<file path="config.mk">
export PLATFORM = ihp-sg13g2
export DESIGN_NAME = minmax_scan_ctrl
export DESIGN_NICKNAME = d
export VERILOG_FILES = /design/src/rtl/minmax_scan_ctrl.sv
export SDC_FILE = /design/constraint.sdc
export NUM_CORES = 1
export LEC_CHECK = 0
export ABC_AREA = 1
export BUFFER_PORTS_ARGS = -buffer_cell sg13g2_buf_4
export CAP_MARGIN = 5
export CORE_ASPECT_RATIO = 0.75
export CORE_UTILIZATION = 45
export DETAILED_ROUTE_END_ITERATION = 6
export PLACE_DENSITY = 0.64
export SYNTH_ARGS = -nofsm -noshare
export SYNTH_HDL_FRONTEND = slang
export SYNTH_SLANG_ARGS = --single-unit
</file>
<file path="constraint.sdc">
create_clock -name clk -period 2.35 [get_ports clk]
set_clock_uncertainty 0.05 [all_clocks]
set_input_delay 0.3525 -clock clk [delete_from_list [all_inputs] [get_ports clk]]
set_output_delay 0.3525 -clock clk [all_outputs]
set_load 0.01 [all_outputs]
</file>
<file path="src/rtl/minmax_scan_ctrl.sv">
`default_nettype none
// ============================================================================
// Module  : minmax_scan_ctrl
// Purpose : Scans COUNT signed operands with a shared comparator and reports
//           the min/max values with the index of their first occurrence.
// Option  : MINMAX_DUAL_CMP_EN - second comparator, 2 cycles per operand.
// Rev     : 1.0  initial release
// ============================================================================
module minmax_scan_ctrl #(
  parameter int WIDTH = 16,
  parameter int CNT_W = 8
) (
  input  logic             clk,
  input  logic             rst_n,
  input  logic             start,
  input  logic [CNT_W-1:0] count,
  input  logic             in_valid,
  input  logic [WIDTH-1:0] in_data,
  output logic             in_ready,
  output logic             busy,
  output logic             out_valid,
  output logic             empty,
  output logic [WIDTH-1:0] min_out,
  output logic [WIDTH-1:0] max_out,
  output logic [CNT_W-1:0] min_idx,
  output logic [CNT_W-1:0] max_idx
);

  localparam logic [2:0] C_IDLE    = 3'd0;
  localparam logic [2:0] C_FIRST   = 3'd1;
  localparam logic [2:0] C_GET     = 3'd2;
  localparam logic [2:0] C_CMP_MIN = 3'd3;
  localparam logic [2:0] C_CMP_MAX = 3'd4;
  localparam logic [2:0] C_DONE    = 3'd5;

  logic [2:0]       state_q, state_d;
  logic [CNT_W-1:0] remaining_q, remaining_d;
  logic [CNT_W-1:0] idx_q, idx_d;
  logic [CNT_W-1:0] min_idx_q, min_idx_d;
  logic [CNT_W-1:0] max_idx_q, max_idx_d;
  logic [WIDTH-1:0] hold_q, hold_d;
  logic [WIDTH-1:0] min_q, min_d;
  logic [WIDTH-1:0] max_q, max_d;
  logic             empty_q, empty_d;

  logic w_accept;
  logic w_last;
  logic w_lt_min;
  logic w_lt_max;

  // Signed a < b from the subtractor: sign of the difference corrected by overflow.
  function automatic logic signed_lt(input logic [WIDTH-1:0] a, input logic [WIDTH-1:0] b);
    logic [WIDTH-1:0] diff;
    logic             ovf;
    diff = a - b;
    ovf  = (a[WIDTH-1] ^ b[WIDTH-1]) & (diff[WIDTH-1] ^ a[WIDTH-1]);
    return diff[WIDTH-1] ^ ovf;
  endfunction

  assign w_accept = in_valid & in_ready;
  assign w_last   = (remaining_q == CNT_W'(1));

`ifdef MINMAX_DUAL_CMP_EN
  assign w_lt_min = signed_lt(hold_q, min_q);
  assign w_lt_max = signed_lt(max_q, hold_q);
`else
  logic [WIDTH-1:0] w_cmp_a;
  logic [WIDTH-1:0] w_cmp_b;
  logic             w_lt;

  // One comparator: operands swap roles between the min and max compare states.
  assign w_cmp_a  = (state_q == C_CMP_MAX) ? max_q  : hold_q;
  assign w_cmp_b  = (state_q == C_CMP_MAX) ? hold_q : min_q;
  assign w_lt     = signed_lt(w_cmp_a, w_cmp_b);
  assign w_lt_min = w_lt;
  assign w_lt_max = w_lt;
`endif

  always_ff @(posedge clk or negedge rst_n) begin
    if (!rst_n) begin
      state_q     <= C_IDLE;
      remaining_q <= '0;
      idx_q       <= '0;
      min_idx_q   <= '0;
      max_idx_q   <= '0;
      hold_q      <= '0;
      min_q       <= '0;
      max_q       <= '0;
      empty_q     <= 1'b0;
    end else begin
      state_q     <= state_d;
      remaining_q <= remaining_d;
      idx_q       <= idx_d;
      min_idx_q   <= min_idx_d;
      max_idx_q   <= max_idx_d;
      hold_q      <= hold_d;
      min_q       <= min_d;
      max_q       <= max_d;
      empty_q     <= empty_d;
    end
  end

  always_comb begin
    state_d = state_q;
    case (state_q)
      C_IDLE:    if (start) state_d = (count == '0) ? C_DONE : C_FIRST;
      C_FIRST:   if (w_accept) state_d = w_last ? C_DONE : C_GET;
      C_GET:     if (w_accept) state_d = C_CMP_MIN;
`ifdef MINMAX_DUAL_CMP_EN
      C_CMP_MIN: state_d = w_last ? C_DONE : C_GET;
`else
      C_CMP_MIN: state_d = C_CMP_MAX;
      C_CMP_MAX: state_d = w_last ? C_DONE : C_GET;
`endif
      C_DONE:    state_d = C_IDLE;
      default:   state_d = C_IDLE;
    endcase
  end

  always_comb begin
    remaining_d = remaining_q;
    idx_d       = idx_q;
    min_idx_d   = min_idx_q;
    max_idx_d   = max_idx_q;
    hold_d      = hold_q;
    min_d       = min_q;
    max_d       = max_q;
    empty_d     = empty_q;
    case (state_q)
      C_IDLE: begin
        if (start) begin
          remaining_d = count;
          idx_d       = '0;
          empty_d     = (count == '0);
          min_d       = '0;
          max_d       = '0;
          min_idx_d   = '0;
          max_idx_d   = '0;
        end
      end
      C_FIRST: begin
        if (w_accept) begin
          min_d       = in_data;
          max_d       = in_data;
          min_idx_d   = '0;
          max_idx_d   = '0;
          remaining_d = remaining_q - CNT_W'(1);
          idx_d       = CNT_W'(1);
        end
      end
      C_GET: begin
        if (w_accept) hold_d = in_data;
      end
      C_CMP_MIN: begin
        if (w_lt_min) begin
          min_d     = hold_q;
          min_idx_d = idx_q;
        end
`ifdef MINMAX_DUAL_CMP_EN
        if (w_lt_max) begin
          max_d     = hold_q;
          max_idx_d = idx_q;
        end
        idx_d       = idx_q + CNT_W'(1);
        remaining_d = remaining_q - CNT_W'(1);
`endif
      end
`ifndef MINMAX_DUAL_CMP_EN
      C_CMP_MAX: begin
        if (w_lt_max) begin
          max_d     = hold_q;
          max_idx_d = idx_q;
        end
        idx_d       = idx_q + CNT_W'(1);
        remaining_d = remaining_q - CNT_W'(1);
      end
`endif
      default: ;
    endcase
  end

  always_comb begin
    in_ready  = 1'b0;
    busy      = 1'b1;
    out_valid = 1'b0;
    case (state_q)
      C_IDLE:         busy      = 1'b0;
      C_FIRST, C_GET: in_ready  = 1'b1;
      C_DONE:         out_valid = 1'b1;
      default: ;
    endcase
  end

  assign empty   = empty_q;
  assign min_out = min_q;
  assign max_out = max_q;
  assign min_idx = min_idx_q;
  assign max_idx = max_idx_q;

endmodule
`default_nettype wire
</file>
==> results of run 1 <==
==> cell type report <==
type                            instances  area [um2]  area share [%]
Inverter                               53         288            2.69
Sequential cell                        84        4120            38.3
Timing Repair Buffer                  139        1620            15.1
Clock inverter                         12        65.3           0.609
Multi-Input combinational cell        454        3890            36.3
Clock buffer                           17         749            6.98
==> worst register-to-register path: stages, from the launching register on <==
cell and delay, ns:
sg13g2_dfrbpq_1 0.29, sg13g2_nor2_2 0.09, sg13g2_nand2_2 0.10, sg13g2_buf_1 0.20, sg13g2_nand2_1 0.09, sg13g2_o21ai_1 0.08, sg13g2_xnor2_1 0.13, sg13g2_nand3_1 0.14
sg13g2_nor2b_1 0.09, sg13g2_nand2_1 0.07, sg13g2_nand2_1 0.05, sg13g2_nand2_2 0.05, sg13g2_nand2_2 0.04, sg13g2_nand3_1 0.10, sg13g2_nand2_2 0.13, sg13g2_buf_1 0.21
sg13g2_nand2_2 0.08, sg13g2_nand2_1 0.04
==> placed cells by master (no fill, tap or decap) <==
master | synthesis | final
sg13g2_a21oi_1 | 40 | 40
sg13g2_a21oi_2 | 1 | 1
sg13g2_a22oi_1 | 6 | 6
sg13g2_and2_1 | 1 | 1
sg13g2_and4_1 | 1 | 1
sg13g2_buf_1 | 14 | 46
sg13g2_buf_16 | 0 | 16
sg13g2_buf_2 | 3 | 13
sg13g2_buf_4 | 7 | 79
sg13g2_buf_8 | 7 | 2
sg13g2_dfrbpq_1 | 84 | 84
sg13g2_inv_1 | 53 | 65
sg13g2_nand2_1 | 144 | 144
sg13g2_nand2_2 | 44 | 44
sg13g2_nand2b_1 | 12 | 12
sg13g2_nand3_1 | 59 | 59
sg13g2_nand4_1 | 1 | 1
sg13g2_nor2_1 | 63 | 63
sg13g2_nor2_2 | 1 | 1
sg13g2_nor2b_1 | 4 | 4
sg13g2_nor3_1 | 5 | 5
sg13g2_nor3_2 | 1 | 1
sg13g2_nor4_1 | 4 | 4
sg13g2_nor4_2 | 1 | 1
sg13g2_o21ai_1 | 60 | 60
sg13g2_or2_1 | 3 | 3
sg13g2_xnor2_1 | 2 | 2
sg13g2_xor2_1 | 1 | 1
==> through the flow <==
stage               power [uW]  cell area, um2  utilization [%]  setup WS (ns)  cells
floorplan                 4480            8690                -          0.681    622
global placement          5210            9900             52.8          0.229    728
detailed placement        5250            9900             52.8          0.156    728
CTS                       6780           10700             57.2          0.134    757
global route              7180           10700             57.3        0.00254    759
finish                    6760           10700             57.3          0.210    759
==> repair_timing <==
item,4_1_cts,5_1_grt
setup buffers,0,2
resized for setup,0,4
endpoints found under the setup margin,0,39
==> sequential cells by signal (all words and copies together), names as in the netlist <==
register / count
min_idx: 8
hold_q: 16
max_out: 16
remaining_q: 8
max_idx: 8
state_q: 3
empty: 1
idx_q: 8
min_out: 16
==> layer usage <==
layer | GRT usage, % | part of all wire [%] | vias to the layer above
Metal1 | - | - | 2341
Metal2 | 19.1 | 46 | 1993
Metal3 | 14.7 | 51 | 99
Metal4 | 0.0897 | 3.2 | 0
Metal5 | 0 | 0 | -
==> kinds of logic after synthesis <==
group | share of synthesized area (%)
AO/OA/AOI/OAI | 11.4
XOR/XNOR | 0.501
buffers and inverters | 7.87
flip-flops | 47.3
AND/OR/NAND/NOR | 32.9
==> power breakdown <==
| part | switching (uW) | internal (uW) | total, uW |
|---|---|---|---|
| Combinational | 1570 | 896 | 2470 |
| Clock | 479 | 1030 | 1510 |
| Sequential | 223 | 2560 | 2780 |
==> worst max-delay path by stage <==
stage | endpoint | depth (start not counted)
after floorplan | min_idx[4] | 17
after CTS | min_idx[0] | 17
after detailed placement | min_idx[4] | 17
after global placement | min_idx[4] | 17
final | min_out[11] | 17
after global routing | min_idx[5] | 19
==> flow_metrics.py, run 1 <==
metrics = {
    "floorplanning": {
        "die_h_um": 155,
        "die_area_um2": 30400,
        "tapCellCount": 0,
        "initial_utilization_pct": 46.4,
        "floorplan.rows": 31,
        "die_width_um": 195,
        "design.portCount": 80,
        "design.core.area_um2": 18700,
    },
    "pwr": {
        "power.leakage_uw": 0.569,
        "vdd_drop_max_mv": 15.2,
        "power-per-cell-area_nw_per_um2": 630,
    },
    "sta": {
        "min_period_ns": 2.14,
        "max_clock_freq_mhz": 467,
        "setup-tns-final_ns": 0,
        "fin_crit_sh_pct": 91.1,
        "drv_fanout": 1,
        "hold_ws_ns": 0.185,
        "setup_violations": 0,
        "finalMaxSlewViolations": 0,
        "tightest_slew_ns": 0.345,
        "timing_hold_violations_final": 0,
        "slew_headroom_pct": 86.2,
        "grt_setup_unrepaired": "false",
    },
    "worst_setup_path": {
        "critical_path_class": "register to register",
        "path_common_cell": "sg13g2_nand2_2",
        "slowest_stage": "sg13g2_dfrbpq_1",
        "critical_path.top_delay_family": "simple AND/OR/NAND/NOR gates",
        "startpoint": "state_q[1]",
        "cp.arrival_ns": 2.27,
        "worst_r2r_startpoint": "state_q[1]",
        "r2r_cells": 17,
        "timing.reg2reg.setup_slack_ns": 0.21,
        "critical_path.startpoint_type": "register",
        "crit_fanout": 8,
        "critPathCaptureType": "register",
        "worstReg2RegEnd": "min_out[11]",
        "critical-path-max-stage-delay_ns": 0.29,
        "cp_data_required_time_ns": 2.48,
        "cp.buffers_inverters": 2,
        "worstPathCellList": "nor2_2 -> nand2_2 -> buf_1 -> nand2_1 -> o21ai_1 -> xnor2_1 -> nand3_1 -> nor2b_1 -> nand2_1 -> nand2_1 -> nand2_2 -> nand2_2 -> nand3_1 -> nand2_2 -> buf_1 -> nand2_2 -> nand2_1",
    },
    "synthesis": {
        "synth_most_common_cell": "sg13g2_nand2_1",
        "synth_warnings": 1,
        "postSynthCellCount": 622,
        "synth_top_cell_area_share_pct": 47.3,
        "post_synth_design_cell_area_um2": 8690,
        "syn-num-nets": 650,
        "post_synth_main_area_contributors": "sg13g2_dfrbpq_1 (47%), sg13g2_nand2_1 (12%), sg13g2_o21ai_1 (6.3%)",
        "avgSynthCellArea_um2": 14.0,
        "yosys_most_used_dff": "sg13g2_dfrbpq_1",
        "cell_accounting_for_the_most_synthesized_area": "sg13g2_dfrbpq_1",
        "post_synthesis_register_bit_count": 84,
        "synth_common_cells": "sg13g2_nand2_1 (144), sg13g2_dfrbpq_1 (84), sg13g2_nor2_1 (63), sg13g2_o21ai_1 (60), sg13g2_nand3_1 (59)",
        "synth-seq-area-share_pct": 47.3,
        "synth.distinct_cells": 27,
    },
    "routing": {
        "wl_um": 18500,
        "drt_iter0_drcs": 217,
        "route.metal4.wl_um": 587,
        "detailedRoute.firstPassIterationCount": 4,
        "detail_route.drc_violations": 0,
        "route.metal3.wl_um": 9360,
        "detail-route-antenna-nets": 0,
        "metal2Wirelength_um": 8530,
        "via_per_inst": 5.84,
        "avgRoutedWirePerCell_um": 24.3,
        "via_count": 4433,
    },
    "final_layout": {
        "n_antenna_cell": 0,
        "nFillCells": 1036,
        "nets": 777,
        "layout-drive-gt1-share_pct": 20.8,
        "flow.area_growth_from_synthesis_pct": 23.5,
    },
    "clocking": {
        "cts_max_level": 4,
        "worst_skew_pair.late_latency_ns": 0.30,
        "cts_inserted_buffers": 17,
        "cts_tree": "built",
        "cts_sinks": 84,
        "path_clk_slew_ns": 0.03,
        "holdBufCountCts": 0,
        "cts_max_path_buffers": 2,
        "clockRootBuffer": "sg13g2_buf_8",
    },
    "global_routing": {
        "all_layer_gr_usage_pct": 8.36,
        "grt_max_degree": 17,
        "grt_antenna_before_repair": 0,
        "grt_pass1_vias": 4613,
        "grt_overflow": 0,
        "wire_length_of_the_first_global_routing_pass_um": 29200,
    },
    "min_path": {
        "hold_path.startpoint": "in_data[11]",
        "hold_depth": 3,
        "timing.hold.worst.class": "input port to register",
        "min_to": "hold_q[11]",
    },
    "run_status": {
        "status": "finished, violations left",
        "failing_checks": "max-fanout violations",
    },
    "job": {
        "max_cap_violations": 0,
    },
    "placement": {
        "hpwlAfterDp_um": 14500,
        "portbufs": 79,
        "place_congestion": 0.529,
    },
}
No activity file was read; power rests on OpenSTA's default activity.
==> run 2, diff against run 1 <==
ABC_AREA = 0   (was 1)
==> run 2 against run 1 <==
Effect of this change:
- core utilization barely moved
- the run still ends with max-fanout violations unresolved
- cell count down 8.6%
- register-to-register slack worse by 0.03 ns
- critical path depth shrank 7
- wire length increased by 2.5%
- area after synthesis is the same
- flip-flop and latch count did not move
- final area about the same
- via count shrank 1.8%
- highest routed layer is now Metal5
==> flow_metrics.py, run 2 <==
metrics = {
    "synthesis": {
        "synth_warnings": 1,
        "synth-seq-area-share_pct": 47.4,
        "avgSynthCellArea_um2": 15.4,
        "synth.distinct_cells": 34,
        "synth_common_cells": "sg13g2_dfrbpq_1 (84), sg13g2_o21ai_1 (78), sg13g2_inv_1 (64), sg13g2_nand2_1 (50), sg13g2_a22oi_1 (43)",
        "post_synthesis_register_bit_count": 84,
        "postSynthCellCount": 563,
        "cell_accounting_for_the_most_synthesized_area": "sg13g2_dfrbpq_1",
        "syn-num-nets": 591,
        "synth_top_cell_area_share_pct": 47.4,
        "yosys_most_used_dff": "sg13g2_dfrbpq_1",
        "post_synth_main_area_contributors": "sg13g2_dfrbpq_1 (47%), sg13g2_o21ai_1 (8.1%), sg13g2_a22oi_1 (5.4%)",
        "synth_most_common_cell": "sg13g2_dfrbpq_1",
        "post_synth_design_cell_area_um2": 8690,
    },
    "final_layout": {
        "most_frequent_cells_in_the_layout": "sg13g2_dfrbpq_1 (84), sg13g2_buf_4 (79), sg13g2_o21ai_1 (78)",
        "n_antenna_cell": 0,
        "nFillCells": 1044,
        "area_of_the_multi_input_gates_um2": 3810,
        "fin_area_um2": 10700,
        "final_common_cell": "sg13g2_dfrbpq_1",
        "nets": 712,
        "layout-drive-gt1-share_pct": 15.3,
        "flow.area_growth_from_synthesis_pct": 23.4,
        "area.sequential_um2": 4120,
    },
    "sta": {
        "timing_hold_violations_final": 0,
        "max_clock_freq_mhz": 461,
        "finalMaxSlewViolations": 0,
        "min_period_ns": 2.17,
        "grt_setup_unrepaired": "false",
        "setup_violations": 0,
        "tightest_slew_ns": 0.512,
        "slew_headroom_pct": 79.6,
        "setup-tns-final_ns": 0,
        "hold_ws_ns": 0.173,
        "drv_fanout": 1,
        "finalWorstSetupSlack_ns": 0.180,
        "fin_crit_sh_pct": 92.3,
    },
    "worst_setup_path": {
        "critPathCaptureType": "register",
        "cp.arrival_ns": 2.30,
        "cp_data_required_time_ns": 2.48,
        "critical_path.startpoint_type": "register",
        "critical_path_class": "register to register",
        "crit_fanout": 7,
    },
    "pwr": {
        "power_switching_uw": 2350,
        "power.leakage_uw": 0.567,
        "intPower_uw": 4970,
        "vdd_drop_max_mv": 9.42,
        "design_power_total_uw": 7330,
        "pwr-share-seq_pct": 40.9,
        "clkPwrFrac_pct": 20.5,
        "combPwrFrac_pct": 38.6,
        "switching_share_pct": 32.1,
        "power-per-cell-area_nw_per_um2": 683,
    },
    "min_path": {
        "timing.hold.worst.class": "input port to register",
    },
    "global_routing": {
        "grt_pass1_vias": 4613,
        "grt_overflow": 0,
        "wire_length_of_the_first_global_routing_pass_um": 30400,
        "grt_max_degree": 17,
        "grt_antenna_before_repair": 0,
        "all_layer_gr_usage_pct": 8.62,
    },
    "run_status": {
        "failing_checks": "max-fanout violations",
        "status": "finished, violations left",
    },
    "placement": {
        "dpl-instance-area_um2": 9860,
        "hpwlAfterDp_um": 14700,
        "place_congestion": 0.501,
        "place_ws_ns": 0.131,
        "portbufs": 79,
    },
    "job": {
        "max_cap_violations": 0,
    },
    "routing": {
        "detail-route-antenna-nets": 0,
        "avgRoutedWirePerCell_um": 27.3,
        "via_count": 4355,
        "via_per_inst": 6.28,
        "detail_route.drc_violations": 0,
        "drt_iter0_drcs": 285,
        "wl_um": 18900,
        "detailedRoute.firstPassIterationCount": 4,
    },
    "floorplanning": {
        "die_h_um": 155,
        "floorplan.rows": 31,
        "design.portCount": 80,
        "die_width_um": 195,
        "die_area_um2": 30400,
        "initial_utilization_pct": 46.4,
        "design.core.area_um2": 18700,
        "tapCellCount": 0,
    },
    "clocking": {
        "cts_tree": "built",
        "post_cts_resized": 0,
        "clockRootBuffer": "sg13g2_buf_8",
        "cts_inserted_buffers": 17,
        "cts_max_level": 4,
        "worst_skew_pair.late_latency_ns": 0.29,
        "cts_max_path_buffers": 2,
        "cts_sinks": 84,
        "path_clk_slew_ns": 0.03,
        "holdBufCountCts": 0,
    },
}
[run 2: cell count changes after synthesis, moves of 26 or more]
cell | previous run | this run
sg13g2_nand3_1 | 59 | 15
sg13g2_a22oi_1 | 6 | 43
sg13g2_nor2_1 | 63 | 24
sg13g2_a21oi_1 | 40 | 14
sg13g2_nand2_2 | 44 | 0
sg13g2_nand2_1 | 144 | 50
[run 2: what timing repair did]
action                                 in CTS  in global routing
setup buffers                               0                  5
endpoints found under the hold margin       0                  0
setup endpoints to repair                   0                 16
[run 2: final timing paths]
path	startpoint	end	slack, ns	cells past startpoint
min in group asynchronous	rst_n	idx_q[1]	0.23	1
worst min register to register	empty	empty	0.24	2
worst min-delay path	in_data[6]	hold_q[6]	0.17	3
max in group asynchronous	rst_n	min_out[6]	1.33	4
worst max register to register	state_q[2]	min_out[4]	0.18	10
worst max-delay path	state_q[2]	min_out[4]	0.18	10
[run 2: metrics by stage]
step / util (%) / std cells
after floorplan: - / 563
after global placement: 52.6 / 660
after detailed placement: 52.6 / 660
after CTS: 57.0 / 689
after global routing: 57.3 / 694
final: 57.3 / 694
[run 2: power by group through the flow]
stage | registers [uW] | clock network (uW) | logic [uW]
after global routing | 3050 | 1590 | 3150
after detailed placement | 3010 | 0 | 2740
after global placement | 3000 | 0 | 2690
final | 3000 | 1500 | 2830
after CTS | 2990 | 1530 | 2770
after floorplan | 2910 | 0 | 1960
[run 2: cell families (layout without fill, tap and decap cells)]
logic type / count (synthesis) / in the layout / share of synthesized area [%]
AND/OR/NAND/NOR: 191 / 191 / 20.3
AO/OA/AOI/OAI: 156 / 156 / 18.3
buffers and inverters: 106 / 237 / 8.83
flip-flops: 84 / 84 / 47.4
multiplexers: 22 / 22 / 4.59
XOR/XNOR: 4 / 4 / 0.668
[run 2: critical path: stages, from the launching register on]
cell	delay [ns]
sg13g2_dfrbpq_1	0.22
sg13g2_nor2b_2	0.19
sg13g2_a221oi_1	0.12
sg13g2_a221oi_1	0.22
sg13g2_or3_1	0.16
sg13g2_a221oi_1	0.17
sg13g2_buf_1	0.12
sg13g2_or2_1	0.11
sg13g2_o21ai_1	0.19
sg13g2_buf_1	0.28
sg13g2_mux2_1	0.21
[run 2: final cells by class]
cell class	instances	area share (%)
Timing Repair Buffer	143	15.2
Clock buffer	17	6.99
Sequential cell	84	38.4
Multi-Input combinational cell	373	35.5
Clock inverter	12	0.609
Inverter	65	3.32
[run 2: layer usage]
| layer | routed length [um] | global-route usage, % | part of all wire, % | vias up |
|---|---|---|---|---|
| Metal5 | 77 | 0 | 0.41 | - |
| Metal3 | 8980 | 14.7 | 47 | 77 |
| Metal4 | 336 | 0.135 | 1.8 | 3 |
| Metal1 | - | - | - | 2257 |
| Metal2 | 9540 | 20.3 | 50 | 2018 |
